### src/rtl/traffic_pkg.sv
// Shared definitions for the traffic-light slice: lamp codes, FSM state codes
// and the elaboration-time parameter sanity check.
package traffic_pkg;

    localparam logic [1:0] RED    = 2'b00;
    localparam logic [1:0] YELLOW = 2'b01;
    localparam logic [1:0] GREEN  = 2'b10;
    localparam logic [1:0] OFF    = 2'b11;

    typedef enum logic [2:0] {
        HG    = 3'd0,
        HY    = 3'd1,
        AR1   = 3'd2,
        FG    = 3'd3,
        FY    = 3'd4,
        AR2   = 3'd5,
        FLASH = 3'd6
    } state_t;

    localparam int MIN_DURATION = 1;
    localparam int MAX_TW       = 30;

    function automatic bit params_ok(input int long_t, input int short_t,
                                     input int allred_t, input int min_fg,
                                     input int tw);
        longint unsigned limit;
        if (tw < 1 || tw > MAX_TW) return 1'b0;
        limit = longint'(1) << tw;
        return (long_t   >= MIN_DURATION) && (longint'(long_t)   < limit) &&
               (short_t  >= MIN_DURATION) && (longint'(short_t)  < limit) &&
               (allred_t >= MIN_DURATION) && (longint'(allred_t) < limit) &&
               (min_fg   >= MIN_DURATION) && (min_fg <= long_t);
    endfunction

endpackage

### src/rtl/traffic_light_fsm_if.sv
// Sensor/strobe inputs and lamp/status outputs of the traffic-light controller.
interface traffic_light_fsm_if #(
    parameter int TW = 8
);
    logic          sec_en;
    logic          car;
    logic          flash;
    logic [1:0]    hwy_light;
    logic [1:0]    farm_light;
    logic [2:0]    state_o;
    logic [TW-1:0] timer_o;

    modport master (
        output sec_en, car, flash,
        input  hwy_light, farm_light, state_o, timer_o
    );

    modport slave (
        input  sec_en, car, flash,
        output hwy_light, farm_light, state_o, timer_o
    );
endinterface

### src/rtl/tl_sec_timer.sv
// Saturating seconds counter; 'reached' is high when the second being
// counted now (count+1) has reached the supplied limit.
module tl_sec_timer #(
    parameter int TW = 8
) (
    input  logic          clk,
    input  logic          rst_n,
    input  logic          clear,
    input  logic          inc,
    input  logic [TW-1:0] limit,
    output logic [TW-1:0] count,
    output logic          reached
);

    always_ff @(posedge clk or negedge rst_n) begin
        if (!rst_n) begin
            count <= '0;
        end else if (clear) begin
            count <= '0;
        end else if (inc && (count != {TW{1'b1}})) begin
            count <= count + 1'b1;
        end
    end

    // One extra bit so a saturated count still compares correctly.
    assign reached = ({1'b0, count} + (TW+1)'(1)) >= {1'b0, limit};

endmodule

### src/rtl/traffic_light_fsm.sv
// Highway/farm-road light sequencer with highway priority, bounded farm green
// and a maintenance flashing-yellow override.
module traffic_light_fsm
    import traffic_pkg::*;
#(
    parameter int LONG_T   = 5,
    parameter int SHORT_T  = 2,
    parameter int ALLRED_T = 1,
    parameter int MIN_FG   = 2,
    parameter int TW       = 8
) (
    input  logic                clk,
    input  logic                rst_n,
    traffic_light_fsm_if.slave  bus
);

    if (!params_ok(LONG_T, SHORT_T, ALLRED_T, MIN_FG, TW)) begin : g_bad_params
        $error("traffic_light_fsm: illegal timing parameters");
    end

    state_t        state;
    state_t        state_next;
    logic          phase;
    logic          phase_next;
    logic [TW-1:0] limit;
    logic [TW-1:0] count;
    logic          reached;
    logic          timer_clear;

    always_ff @(posedge clk or negedge rst_n) begin
        if (!rst_n) begin
            state <= HG;
            phase <= 1'b0;
        end else begin
            state <= state_next;
            phase <= phase_next;
        end
    end

    // In FG, with MIN_FG <= LONG_T, the exit rule reduces to choosing the limit by car.
    always_comb begin
        limit = TW'(ALLRED_T);
        case (state)
            HG:      limit = TW'(LONG_T);
            HY, FY:  limit = TW'(SHORT_T);
            FG:      limit = bus.car ? TW'(LONG_T) : TW'(MIN_FG);
            default: limit = TW'(ALLRED_T);
        endcase
    end

    always_comb begin
        state_next = state;
        if (bus.flash) begin
            state_next = FLASH;
        end else begin
            case (state)
                HG:      if (bus.sec_en && bus.car && reached) state_next = HY;
                HY:      if (bus.sec_en && reached)            state_next = AR1;
                AR1:     if (bus.sec_en && reached)            state_next = FG;
                FG:      if (bus.sec_en && reached)            state_next = FY;
                FY:      if (bus.sec_en && reached)            state_next = AR2;
                AR2:     if (bus.sec_en && reached)            state_next = HG;
                FLASH:   state_next = AR2;
                default: state_next = AR2;
            endcase
        end
    end

    assign timer_clear = (state_next != state);
    assign phase_next  = (state == FLASH && state_next == FLASH) ? (phase ^ bus.sec_en) : 1'b0;

    tl_sec_timer #(.TW(TW)) u_timer (
        .clk     (clk),
        .rst_n   (rst_n),
        .clear   (timer_clear),
        .inc     (bus.sec_en),
        .limit   (limit),
        .count   (count),
        .reached (reached)
    );

    // Lamps come from registered state only; unknown codes show all-red.
    always_comb begin
        bus.hwy_light  = RED;
        bus.farm_light = RED;
        case (state)
            HG: bus.hwy_light  = GREEN;
            HY: bus.hwy_light  = YELLOW;
            FG: bus.farm_light = GREEN;
            FY: bus.farm_light = YELLOW;
            FLASH: begin
                bus.hwy_light  = phase ? OFF : YELLOW;
                bus.farm_light = phase ? OFF : YELLOW;
            end
            default: begin
                bus.hwy_light  = RED;
                bus.farm_light = RED;
            end
        endcase
    end

    assign bus.state_o = state;
    assign bus.timer_o = count;

endmodule

### src/flat_wrapper.sv
// flat-port wrapper written by rule: the top's interface ports become plain ports
module traffic_light_fsm_flat import traffic_pkg::*;
#(
    parameter int LONG_T   = 5,
    parameter int SHORT_T  = 2,
    parameter int ALLRED_T = 1,
    parameter int MIN_FG   = 2,
    parameter int TW       = 8
)
  (clk, rst_n, bus_sec_en, bus_car, bus_flash, bus_hwy_light, bus_farm_light, bus_state_o, bus_timer_o);
  traffic_light_fsm_if #(.TW(TW)) bus_i ();
  input  logic clk;
  input  logic rst_n;
  input wire logic [$bits(bus_i.sec_en)-1:0] bus_sec_en;
  input wire logic [$bits(bus_i.car)-1:0] bus_car;
  input wire logic [$bits(bus_i.flash)-1:0] bus_flash;
  output wire logic [$bits(bus_i.hwy_light)-1:0] bus_hwy_light;
  output wire logic [$bits(bus_i.farm_light)-1:0] bus_farm_light;
  output wire logic [$bits(bus_i.state_o)-1:0] bus_state_o;
  output wire logic [$bits(bus_i.timer_o)-1:0] bus_timer_o;
  assign bus_i.sec_en = bus_sec_en;
  assign bus_i.car = bus_car;
  assign bus_i.flash = bus_flash;
  assign bus_hwy_light = bus_i.hwy_light;
  assign bus_farm_light = bus_i.farm_light;
  assign bus_state_o = bus_i.state_o;
  assign bus_timer_o = bus_i.timer_o;
  traffic_light_fsm #(.LONG_T(LONG_T), .SHORT_T(SHORT_T), .ALLRED_T(ALLRED_T), .MIN_FG(MIN_FG), .TW(TW)) u_core (.clk(clk), .rst_n(rst_n), .bus(bus_i));
endmodule
### config.mk
export PLATFORM = ihp-sg13g2
export DESIGN_NAME = traffic_light_fsm_flat
export DESIGN_NICKNAME = d
export VERILOG_FILES = /design/src/rtl/traffic_pkg.sv /design/src/rtl/traffic_light_fsm_if.sv /design/src/rtl/tl_sec_timer.sv /design/src/rtl/traffic_light_fsm.sv /design/src/flat_wrapper.sv
export SDC_FILE = /design/constraint.sdc
export NUM_CORES = 1
export LEC_CHECK = 0
export CORE_AREA = 30 30 93 96
export DETAILED_ROUTE_END_ITERATION = 6
export DIE_AREA = 0 0 123 126
export DONT_BUFFER_PORTS = 1
export PLACE_DENSITY_LB_ADDON = 0.12
export SYNTH_ARGS = -nofsm -noshare
export SYNTH_HDL_FRONTEND = slang
export SYNTH_HIERARCHICAL = 1
export SYNTH_SLANG_ARGS = --single-unit
### constraint.sdc
create_clock -name clk -period 2.44 [get_ports clk]
set_input_delay 0.366 -clock clk [delete_from_list [all_inputs] [get_ports clk]]
set_output_delay 0.366 -clock clk [all_outputs]
set_load 0.03 [all_outputs]
; ---- Yosys cells after proc, flatten, opt, wreduce, memory -nomap -nowiden
; Index checks and enable logic that the tools add are counted.
[totals]
word_cells = 40
input_bits = 5
register_bits = 12
[op_classes]
bitwise = 1
eq_ne = 9
reduce_logical = 8
add_sub_neg = 2
order_cmp = 1
mux = 16
[ops]
columns = op, count
row1 = 3-bit 2-to-1 mux, 8
row2 = 8-bit case mux with 3 select lines, 1
row3 = 3-bit case mux with 6 select lines, 1
row4 = 8-bit 2-to-1 mux, 2
row5 = "3-bit == test, second input constant", 4
row6 = 2-bit case mux with 3 select lines, 2
row7 = "8-bit by 1-bit adder with 9-bit output, second input constant", 1
row8 = 9-bit by 8-bit greater-or-equal comparator with 1-bit output, 1
row9 = "8-bit by 1-bit adder with 8-bit output, second input constant", 1
row10 = "8-bit != test, second input constant", 1
row11 = "3-bit by 2-bit == test with 1-bit output, second input constant", 2
row12 = 1-bit logical AND, 5
row13 = "3-bit by 1-bit == test with 1-bit output, second input constant", 1
row14 = 3-bit zero test, 1
row15 = 3-bit != test, 1
row16 = 2-bit 2-to-1 mux, 1
row17 = 2-bit nonzero test, 1
row18 = 2-bit OR reduction, 1
row19 = 1-bit 2-to-1 mux, 1
row20 = 1-bit XOR, 1

; ---- Logic depth before layout (Yosys ltp)
; Gate-level depths: netlist (run 1).
[logic_depth]
word_depth = 11
mapped_depth = 14
depth_no_buf = 13

; ---- Modules after synthesis
; Netlist (run 1), hierarchy kept.
[by_module_without_submodules]
columns = module, cells_each, seq_area_each_um2, instances, area_per_inst_um2
row1 = tl_sec_timer, 85, 391.9, 1, 1124.8
row2 = traffic_light_fsm, 46, 196.0, 1, 606.0

; ---- Least setup slack after synthesis (run 1)
; Ideal clock, no wire load.
[synth_timing]
path_type = register to register
from = register u_core.state[0] (netlist: u_core/bus.state_o[0])
to = register u_core.u_timer.count[0]
period_less_slack_ns = 2.049
stages_incl_launch_ff = 15
arrival_time_ns = 1.914
path_buffers = 1
setup_time_ns = 0.135
setup_slack_ns = 0.391
required_ns = 2.305
cell_sequence = dfrbpq_1 buf_8 nand2b_1 a21oi_1 a21oi_1 nand2b_1 a21o_1 a22oi_1 a221oi_1 and2_1 o21ai_1 nand2_1 or2_1 a221oi_1 nor2_1
[synth_via]
elab_chain_cells = 10
word_cells_on_any_way = 22
[synth_rtl]
columns = element, line_no
row1 = from (decl), traffic_light_fsm.sv:21  ; state_t state;
row2 = from (signal assigned), traffic_light_fsm.sv:35  ; state <= state_next;
row3 = 3-bit by 1-bit == test with 1-bit output or 3-bit == test (tied branches), traffic_light_fsm.sv:43  ; case (state)
row4 = 2-bit OR reduction, traffic_light_fsm.sv:43
row5 = 8-bit case mux with 3 select lines (*), traffic_light_fsm.sv:43
row6 = net u_core.limit[0], traffic_light_fsm.sv:25  ; logic [TW-1:0] limit;
row7 = 9-bit by 8-bit greater-or-equal comparator with 1-bit output (*), tl_sec_timer.sv:26  ; assign reached = ({1'b0, count} + (TW+1)'(1)) >= {1'b0, limit};
row8 = net u_core.reached, traffic_light_fsm.sv:27  ; logic reached;
row9 = 1-bit logical AND (on tied branches), -
row10 = 3-bit 2-to-1 mux (tied with other cells), traffic_light_fsm.sv:62  ; AR2: if (bus.sec_en && reached) state_next = HG;
row11 = 3-bit case mux with 6 select lines (*), traffic_light_fsm.sv:56  ; case (state)
row12 = 3-bit 2-to-1 mux (*), traffic_light_fsm.sv:53  ; if (bus.flash) begin
row13 = 3-bit != test (*), traffic_light_fsm.sv:69  ; assign timer_clear = (state_next != state);
row14 = net u_core.timer_clear, traffic_light_fsm.sv:28  ; logic timer_clear;
row15 = 8-bit 2-to-1 mux or 2-bit nonzero test (tied branches), -
row16 = to (signal assigned), tl_sec_timer.sv:21  ; count <= count + 1'b1;
row17 = to (decl), tl_sec_timer.sv:11  ; output logic [TW-1:0] count,
; The timed path passes the listed nets; every way through them passes the cells marked *.
; A chain may end at the register's enable or synchronous reset.

; ---- Worst setup path after layout (run 1)
[layout_timing]
from = register u_core.state[0] (netlist: u_core/bus.state_o[0])
to = register u_core.u_timer.count[6]
; The elaborated chain is that of the path after synthesis.

==> impl_metrics.yaml, run 1 <==
synthesis:
  syn_inst: 131
  ys.flop_type: "dfrbpq_1"
  avgSynthCellArea_um2: 13.2
  ys_types: 28
  yosysMostFrequentCell: "nor2_1"
  seq_area_frac_synth_pct: 34.0
  ys_seq_elements: 12
  netlist_area_um2: 1730
  synth-xor-area-share_pct: 9.22
  synth_comb_area_leader: "simple AND/OR/NAND/NOR gates"
  synth_top_area_share_pct: 34.0
  muxShareOfSynthArea_pct: 1.05
  synth_area_leader_cell: "dfrbpq_1"
  synthTopCellsByArea: "dfrbpq_1 (34%), xnor2_1 (6.7%), nor2_1 (6.3%)"
  synthSimpleGateAreaFrac_pct: 30.7
  synthTopCellsByCount: "nor2_1 (15), inv_1 (14), dfrbpq_1 (12), nand2_1 (10), a21oi_1 (9)"
  synth_compound_area_share_pct: 18.0
  ys_warn_count: 5
final_layout:
  diodes: 0
  final_layout_size_suffix_gt1_share_pct: 5.33
  area_delta_synth_final_pct: 6.92
  fill_cells: 264
  nets: 157
critical_path:
  r2r_slack_ns: 0.26
  regToRegEndpoint: "u_core/u_timer/count[6]"
  cp_max_fo: 8
  endpoint: "u_core/u_timer/count[6]"
  worstSetupStartpoint: "u_core/bus.state_o[0]"
  reg2reg_depth: 14
  cp-start-kind: "register"
  rr_startpoint: "u_core/bus.state_o[0]"
  cp.arrival_ns: 2.23
  critical_path_class: "register to register"
  crit_slowest_cell: "dfrbpq_1"
  cp.required_ns: 2.50
  cpPeakStageDelay_ns: 0.34
  cp_cell_sequence: "nand2b_1, a21oi_1, a21oi_1, nand2b_1, a21o_1, a22oi_1, a221oi_1, and2_1, o21ai_1, nand2_1, or2_1, a221oi_1, buf_1, nor2_1"
  end_kind: "register"
sta:
  fin_crit_sh_pct: 89.3
  hold_violations: 0
  drv_fanout: 0
  worst_pin_slew_ns: 0.357
  setup_viol: 0
  timing.final.crit_period_ns: 2.18
  max_freq_ghz: 0.459
  slew_violations: 0
  setup-tns-final_ns: 0
  max_slew_margin_pct: 85.8
  final.setup.worst_slack_ns: 0.261
  rsz0062_at_grt: "no"
  skew_ns: 0.00405
clock_network:
  post-cts-setup-buffers: 0
  cts_tree: "done"
  clock_latency_ns: 0.17
  cts_resized: 0
  numCtsBuffers: 3
  path_clk_slew_ns: 0.07
  root_buffer: "buf_2"
  holdBufCountCts: 0
  cts_max_level: 1
  cts_max_path_buffers: 2
  clkSinkCount: 12
job:
  maxCapViolCount: 0
placement:
  port_buffers: 0
  dp_hpwl_um: 2750
  dp_slack_ns: 0.271
  gp_congestion: 0.521
floorplan:
  die_y_um: 126
  row_count: 17
  start_util_pct: 43.2
  dieArea_um2: 15500
  die_w_um: 123
  n_tap_cell: 0
  io_pins: 20
  coreArea_um2: 4010
pwr:
  p_leak_nw: 138
  p_clk_share_pct: 16.9
  swShare_pct: 19.6
  switchingPower_mw: 0.0749
  power.internal_mw: 0.308
  cellPowerDensity_nw_per_um2: 207
  peakVddDrop_v: 0.00246
  pwr-share-comb_pct: 11.1
  p_seq_share_pct: 72.0
global_routing:
  grt_pass1_vias: 863
  grt_max_degree: 13
  antenna_found_initial: 0
  grt_overflow_total: 0
  track_usage_pct: 3.02
  grt_pass1_wl_um: 5310
route:
  drtPass1Iterations: 4
  wl_metal3_um: 1460
  wl_per_cell_um: 22.4
  via_per_inst: 5.87
  wl_metal4_um: 31
  dr_total_vias: 880
  wl_metal2_um: 1860
  route.detailed.drc: 0
  dr.max_layer_used: "Metal4"
  drtAntennaViolNets: 0
  wirelength_um: 3350
  drt_iter0_drc: 41
outcome:
  outcome: "complete, no violations"
hold_path:
  hp-class: "input pin to async pin"
-- power groups by stage --
stage	registers, mW	logic [mW]	clock network (mW)
6_report	0.276	0.0425	0.0648
5_1_grt	0.276	0.0479	0.0756
4_1_cts	0.276	0.0419	0.0670
3_5_place_dp	0.281	0.0417	0
3_3_place_gp	0.281	0.0414	0
2_1_floorplan	0.281	0.0349	0
-- flip-flops by register name, summed over array words and instances (netlist names) --
signal                flops
u_core/bus.state_o        3
u_core/phase              1
u_core/u_timer/count      8
-- cell families (layout without fill, tap and decap cells) --
family	count (synthesis)	in the layout
DFF	12	12
buffers and inverters	16	23
and+or+nand+nor	61	61
xor gates and xnor gates	11	11
other	1	13
AOI/OAI and AO/OA	29	29
muxes	1	1
-- cells in the final DEF, fill, tap and decap left out, types with 7 or more instances in the layout --
master	Yosys	routed
a21oi_1	9	9
dfrbpq_1	12	12
inv_1	14	14
nand2_1	10	10
nand2b_1	7	7
nand3_1	8	8
nor2_1	15	15
o21ai_1	8	8
tielo	1	13
xnor2_1	8	8
-- worst min-delay path by stage --
| stage | from | endpoint | slack (ns) | cells past startpoint |
|---|---|---|---|---|
| finish | rst_n | u_core/u_timer/count[4] | 0.29 | 0 |
| global route | rst_n | u_core/u_timer/count[4] | 0.27 | 0 |
| CTS | rst_n | u_core/u_timer/count[7] | 0.29 | 0 |
| detailed placement | u_core/phase | u_core/phase | 0.36 | 2 |
| global placement | u_core/phase | u_core/phase | 0.36 | 2 |
| floorplan | u_core/phase | u_core/phase | 0.33 | 2 |
-- cell type report --
class | instances | area (µm²) | share of cell area, %
Clock buffer | 3 | 27.2 | 1.47
Inverter | 14 | 76.2 | 4.12
Multi-Input combinational cell | 102 | 1020 | 55.2
Sequential cell | 12 | 588 | 31.8
Tie cell | 13 | 94.3 | 5.10
Timing Repair Buffer | 6 | 43.5 | 2.35
-- metal layers --
metal / vias up / global-route usage (%)
Metal1: 477 / -
Metal2: 387 / 7.56
Metal3: 16 / 4.86
Metal4: 0 / 0
Metal5: - / 0
-- worst max-delay path: cells and delay by family (launching register included) --
kind                   cells  cell delay, ns
AO/OA/AOI/OAI              7            0.82
AND/OR/NAND/NOR            6            0.69
flip-flops                 1            0.34
buffers and inverters      1            0.19
-- metrics by stage --
step / util [%] / cells / total power, mW / hold slack (ns) / instance area [µm²]
6_report: 46.2 / 150 / 0.383 / 0.288 / 1850
3_3_place_gp: 45.5 / 147 / 0.322 / 0.356 / 1820
4_1_cts: 46.2 / 150 / 0.385 / 0.291 / 1850
2_1_floorplan: - / 143 / 0.316 / 0.334 / 1820
5_1_grt: 46.2 / 150 / 0.399 / 0.272 / 1850
3_5_place_dp: 45.5 / 147 / 0.323 / 0.356 / 1820
Power figures use the tool's default switching activity.
==> run 2: changes to the inputs <==
PLACE_DENSITY_LB_ADDON = not set   (was 0.12)
==> impl_metrics.yaml, run 2 (same netlist as run 1, synthesis figures left out) <==
outcome:
  outcome: "complete, no violations"
floorplan:
  die_y_um: 126
  io_pins: 20
  coreArea_um2: 4010
  die_w_um: 123
  start_util_pct: 43.2
  dieArea_um2: 15500
  n_tap_cell: 0
  row_count: 17
route:
  drtPass1Iterations: 4
  dr_total_vias: 886
  wl_per_cell_um: 23.0
  route.detailed.drc: 0
  drt_iter0_drc: 38
  drtAntennaViolNets: 0
  via_per_inst: 5.91
  wirelength_um: 3440
sta:
  slew_violations: 0
  setup-tns-final_ns: 0
  setup_viol: 0
  rsz0062_at_grt: "no"
  drv_fanout: 0
  skew_ns: 0.00535
  fin_crit_sh_pct: 88.5
  max_freq_ghz: 0.463
  fin_hold_ws_ns: 0.286
  worst_pin_slew_ns: 0.359
  timing.final.crit_period_ns: 2.16
  max_slew_margin_pct: 85.7
  hold_violations: 0
placement:
  port_buffers: 0
  dp_hpwl_um: 2780
  gp_congestion: 0.516
global_routing:
  grt_pass1_vias: 879
  grt_pass1_wl_um: 5420
  track_usage_pct: 3.07
  antenna_found_initial: 0
  grt_overflow_total: 0
  grt_max_degree: 13
pwr:
  fin_total_pwr_mw: 0.386
  p_leak_nw: 138
  cellPowerDensity_nw_per_um2: 208
  peakVddDrop_v: 0.00129
critical_path:
  cp_cell_sequence: "buf_1, or2_2, a21oi_1, nor2b_1, a21o_1, a22oi_1, a221oi_1, and2_1, o21ai_1, nand2_1, or2_1, a221oi_1, buf_1, nor2_1"
  cp_max_fo: 8
  crit_slowest_cell: "dfrbpq_2"
  cp.required_ns: 2.49
  cp.arrival_ns: 2.21
  critical_path_class: "register to register"
  cp-start-kind: "register"
  cpPeakStageDelay_ns: 0.28
  cp_top_family: "compound AO/OA/AOI/OAI gates"
  path_buf_inv: 2
  end_kind: "register"
final_layout:
  largest_register: "u_core/u_timer/count"
  largest_reg_flops: 8
  layout.cells.most_common: "nor2_1"
  nets: 157
  final_layout_size_suffix_gt1_share_pct: 6.00
  area_delta_synth_final_pct: 7.02
  fill_cells: 252
  diodes: 0
  fin_util_pct: 46.2
  layout_common_cells: "nor2_1 (15), inv_1 (14), tielo (13)"
clock_network:
  numCtsBuffers: 3
  cts_tree: "done"
  clkSinkCount: 12
  root_buffer: "buf_2"
  path_clk_slew_ns: 0.07
  clock_latency_ns: 0.17
  cts_max_level: 1
  cts_max_path_buffers: 2
job:
  maxCapViolCount: 0
hold_path:
  hp-class: "input pin to async pin"
-- run 2: cell count changes in the layout (fill, tap and decap cells not counted) --
cell      change
dfrbpq_1      -1
dfrbpq_2      +1
-- run 2: what timing repair did --
action | in CTS | in global routing
hold buffers | 0 | 0
hold endpoints to repair | 0 | 0
setup buffers | 0 | 0
endpoints found under the setup margin | 0 | 8
resized for setup | 0 | 1
-- run 2: metal layers --
metal	vias to the layer above	global-route usage, %	routed length (µm)
Metal1	477	-	-
Metal2	402	7.80	1840
Metal3	7	4.86	1570
Metal4	0	0	28
Metal5	-	0	0
-- run 2: path summary, 6_finish.rpt --
check,from,endpoint,slack [ns],depth (start not counted)
max,u_core/bus.state_o[0],u_core/u_timer/count[6],0.28,14
min,rst_n,u_core/u_timer/count[1],0.29,0
max reg2reg,u_core/bus.state_o[0],u_core/u_timer/count[6],0.28,14
min reg2reg,u_core/phase,u_core/phase,0.38,2
max in group asynchronous,rst_n,u_core/u_timer/count[4],2.13,0
min in group clk,bus_sec_en,u_core/u_timer/count[7],0.32,2
-- run 2: metrics by stage --
step           area (µm²)  worst slack [ns]  std cells
5_1_grt              1850            0.0415        150
3_5_place_dp         1820             0.209        147
6_report             1850             0.280        150
4_1_cts              1850             0.182        150
2_1_floorplan        1820             0.391        143
3_3_place_gp         1820             0.294        147
-- run 2: layout make-up --
cell class	instances	area, µm²	area share [%]
clock buffer	3	27.2	1.47
inverter	14	76.2	4.11
multi-input combinational	102	1020	55.1
sequential	12	590	31.8
tie	13	94.3	5.09
timing repair buffer	6	43.5	2.35
-- run 2: worst reg2reg max path, delay by kind of cell (launching register included) --
family	cells	stage delay, ns
simple gates	6	0.67
flops	1	0.28
buf+inv	2	0.37
compound gates	6	0.73
-- run 2: where the power goes --
part	total [mW]	switching (mW)	internal, mW
combinational	0.0441	0.0278	0.0163
clock	0.0664	0.0416	0.0247
sequential	0.275	0.00775	0.267
total	0.386	0.0771	0.308
==> run 3: changes to the inputs <==
CORE_AREA = not set   (was 30 30 93 96)
CORE_MARGIN = 30   (was not set)
CORE_UTILIZATION = 43   (was not set)
DIE_AREA = not set   (was 0 0 123 126)
SLEW_MARGIN = 10   (was not set)
==> impl_metrics.yaml, run 3 (same netlist as run 1, synthesis figures left out) <==
sta:
  hold_violations: 0
  worst_pin_slew_ns: 0.375
  rsz0062_at_grt: "no"
  fin_crit_sh_pct: 87.2
  slew_violations: 0
  setup_viol: 0
  drv_fanout: 0
  timing.final.crit_period_ns: 2.13
  setup-tns-final_ns: 0
  max_freq_ghz: 0.470
  skew_ns: 0.00249
  max_slew_margin_pct: 85.1
clock_network:
  numCtsBuffers: 3
  cts_tree: "done"
  cts_max_path_buffers: 2
  clkSinkCount: 12
  root_buffer: "buf_2"
  path_clk_slew_ns: 0.08
  cts_max_level: 1
  holdBufCountCts: 0
  cts_resized: 0
  clock_latency_ns: 0.17
  post-cts-setup-buffers: 0
critical_path:
  rr_startpoint: "u_core/bus.state_o[2]"
  end_kind: "register"
  cp.arrival_ns: 2.19
  reg2reg_depth: 14
  r2r_slack_ns: 0.31
  critical_path_class: "register to register"
  cp_max_fo: 8
  cp.required_ns: 2.50
  cp-start-kind: "register"
  regToRegEndpoint: "u_core/u_timer/count[5]"
route:
  drtAntennaViolNets: 0
  wl_per_cell_um: 22.5
  route.detailed.drc: 0
  dr_total_vias: 917
  drtPass1Iterations: 4
  drt_iter0_drc: 95
  via_per_inst: 6.07
  wirelength_um: 3390
placement:
  gp_congestion: 0.514
  dp_hpwl_um: 2780
  port_buffers: 0
final_layout:
  fin_util_pct: 49.0
  diodes: 0
  layout_common_cells: "nor2_1 (15), inv_1 (14), tielo (13)"
  largest_reg_flops: 8
  final_layout_size_suffix_gt1_share_pct: 6.62
  largest_register: "u_core/u_timer/count"
  layout.cells.most_common: "nor2_1"
  area_delta_synth_final_pct: 7.55
  nets: 158
global_routing:
  grt_pass1_wl_um: 5340
  grt_max_degree: 13
  grt_overflow_total: 0
  grt_pass1_vias: 820
  track_usage_pct: 3.05
  antenna_found_initial: 0
floorplan:
  die_w_um: 123
  start_util_pct: 45.5
  coreArea_um2: 3800
  row_count: 16
  die_y_um: 123
  n_tap_cell: 0
  io_pins: 20
  dieArea_um2: 15200
pwr:
  peakVddDrop_v: 0.00175
  p_leak_nw: 123
  cellPowerDensity_nw_per_um2: 208
job:
  maxCapViolCount: 0
outcome:
  outcome: "complete, no violations"
hold_path:
  hp-class: "input pin to async pin"
-- run 3: critical path, cell delays in order, from the launching register on --
cell and delay (ns):
dfrbpq_1 0.33, nand2b_1 0.14, a21oi_1 0.12, a21oi_1 0.08, nand2b_1 0.11, a21o_1 0.12
a22oi_1 0.12, a221oi_1 0.11, and2_1 0.09, o21ai_1 0.14, nand2_1 0.14, or2_1 0.13
a221oi_1 0.13, buf_1 0.19, nor2_1 0.08
-- run 3: power by group --
part / switching, mW / internal [mW]
logic: 0.0303 / 0.0174
clock network: 0.0440 / 0.0248
registers: 0.00494 / 0.267
-- run 3: cell type report --
class | instances | area (µm²)
flip-flops and latches | 12 | 588
clock buffers | 3 | 27.2
repair buffers | 7 | 54.4
inverters | 14 | 76.2
tie cells | 13 | 94.3
fillers | 249 | 1940
multi-input cells | 102 | 1020
-- run 3: how the worst max path moves through the flow --
| stage | cells past startpoint | to | start | slack (ns) |
|---|---|---|---|---|
| 2_1_floorplan | 14 | u_core/u_timer/count[0] | u_core/bus.state_o[0] | 0.39 |
| 3_5_place_dp | 14 | u_core/u_timer/count[5] | u_core/bus.state_o[2] | 0.31 |
| 5_1_grt | 14 | u_core/u_timer/count[5] | u_core/bus.state_o[2] | 0.05 |
| 4_1_cts | 14 | u_core/u_timer/count[5] | u_core/bus.state_o[2] | 0.28 |
| 6_report | 14 | u_core/u_timer/count[5] | u_core/bus.state_o[2] | 0.31 |
| 3_3_place_gp | 14 | u_core/u_timer/count[0] | u_core/bus.state_o[2] | 0.38 |
-- run 3: through the flow --
| step | cell area, µm² | cells | setup WS, ns | power, mW | hold slack (ns) |
|---|---|---|---|---|---|
| final | 1860 | 151 | 0.313 | 0.388 | 0.281 |
| after global routing | 1860 | 151 | 0.0533 | 0.406 | 0.258 |
| after global placement | 1830 | 148 | 0.379 | 0.323 | 0.364 |
| after floorplan | 1820 | 143 | 0.391 | 0.316 | 0.334 |
| after detailed placement | 1830 | 148 | 0.309 | 0.324 | 0.364 |
| after CTS | 1860 | 151 | 0.282 | 0.390 | 0.281 |
-- run 3: per-layer routing --
layer,up-vias,track usage (%),wire length [µm]
Metal3,21,4.88,1530
Metal5,-,0,0
Metal2,416,7.65,1770
Metal4,0,0,97
Metal1,480,-,-
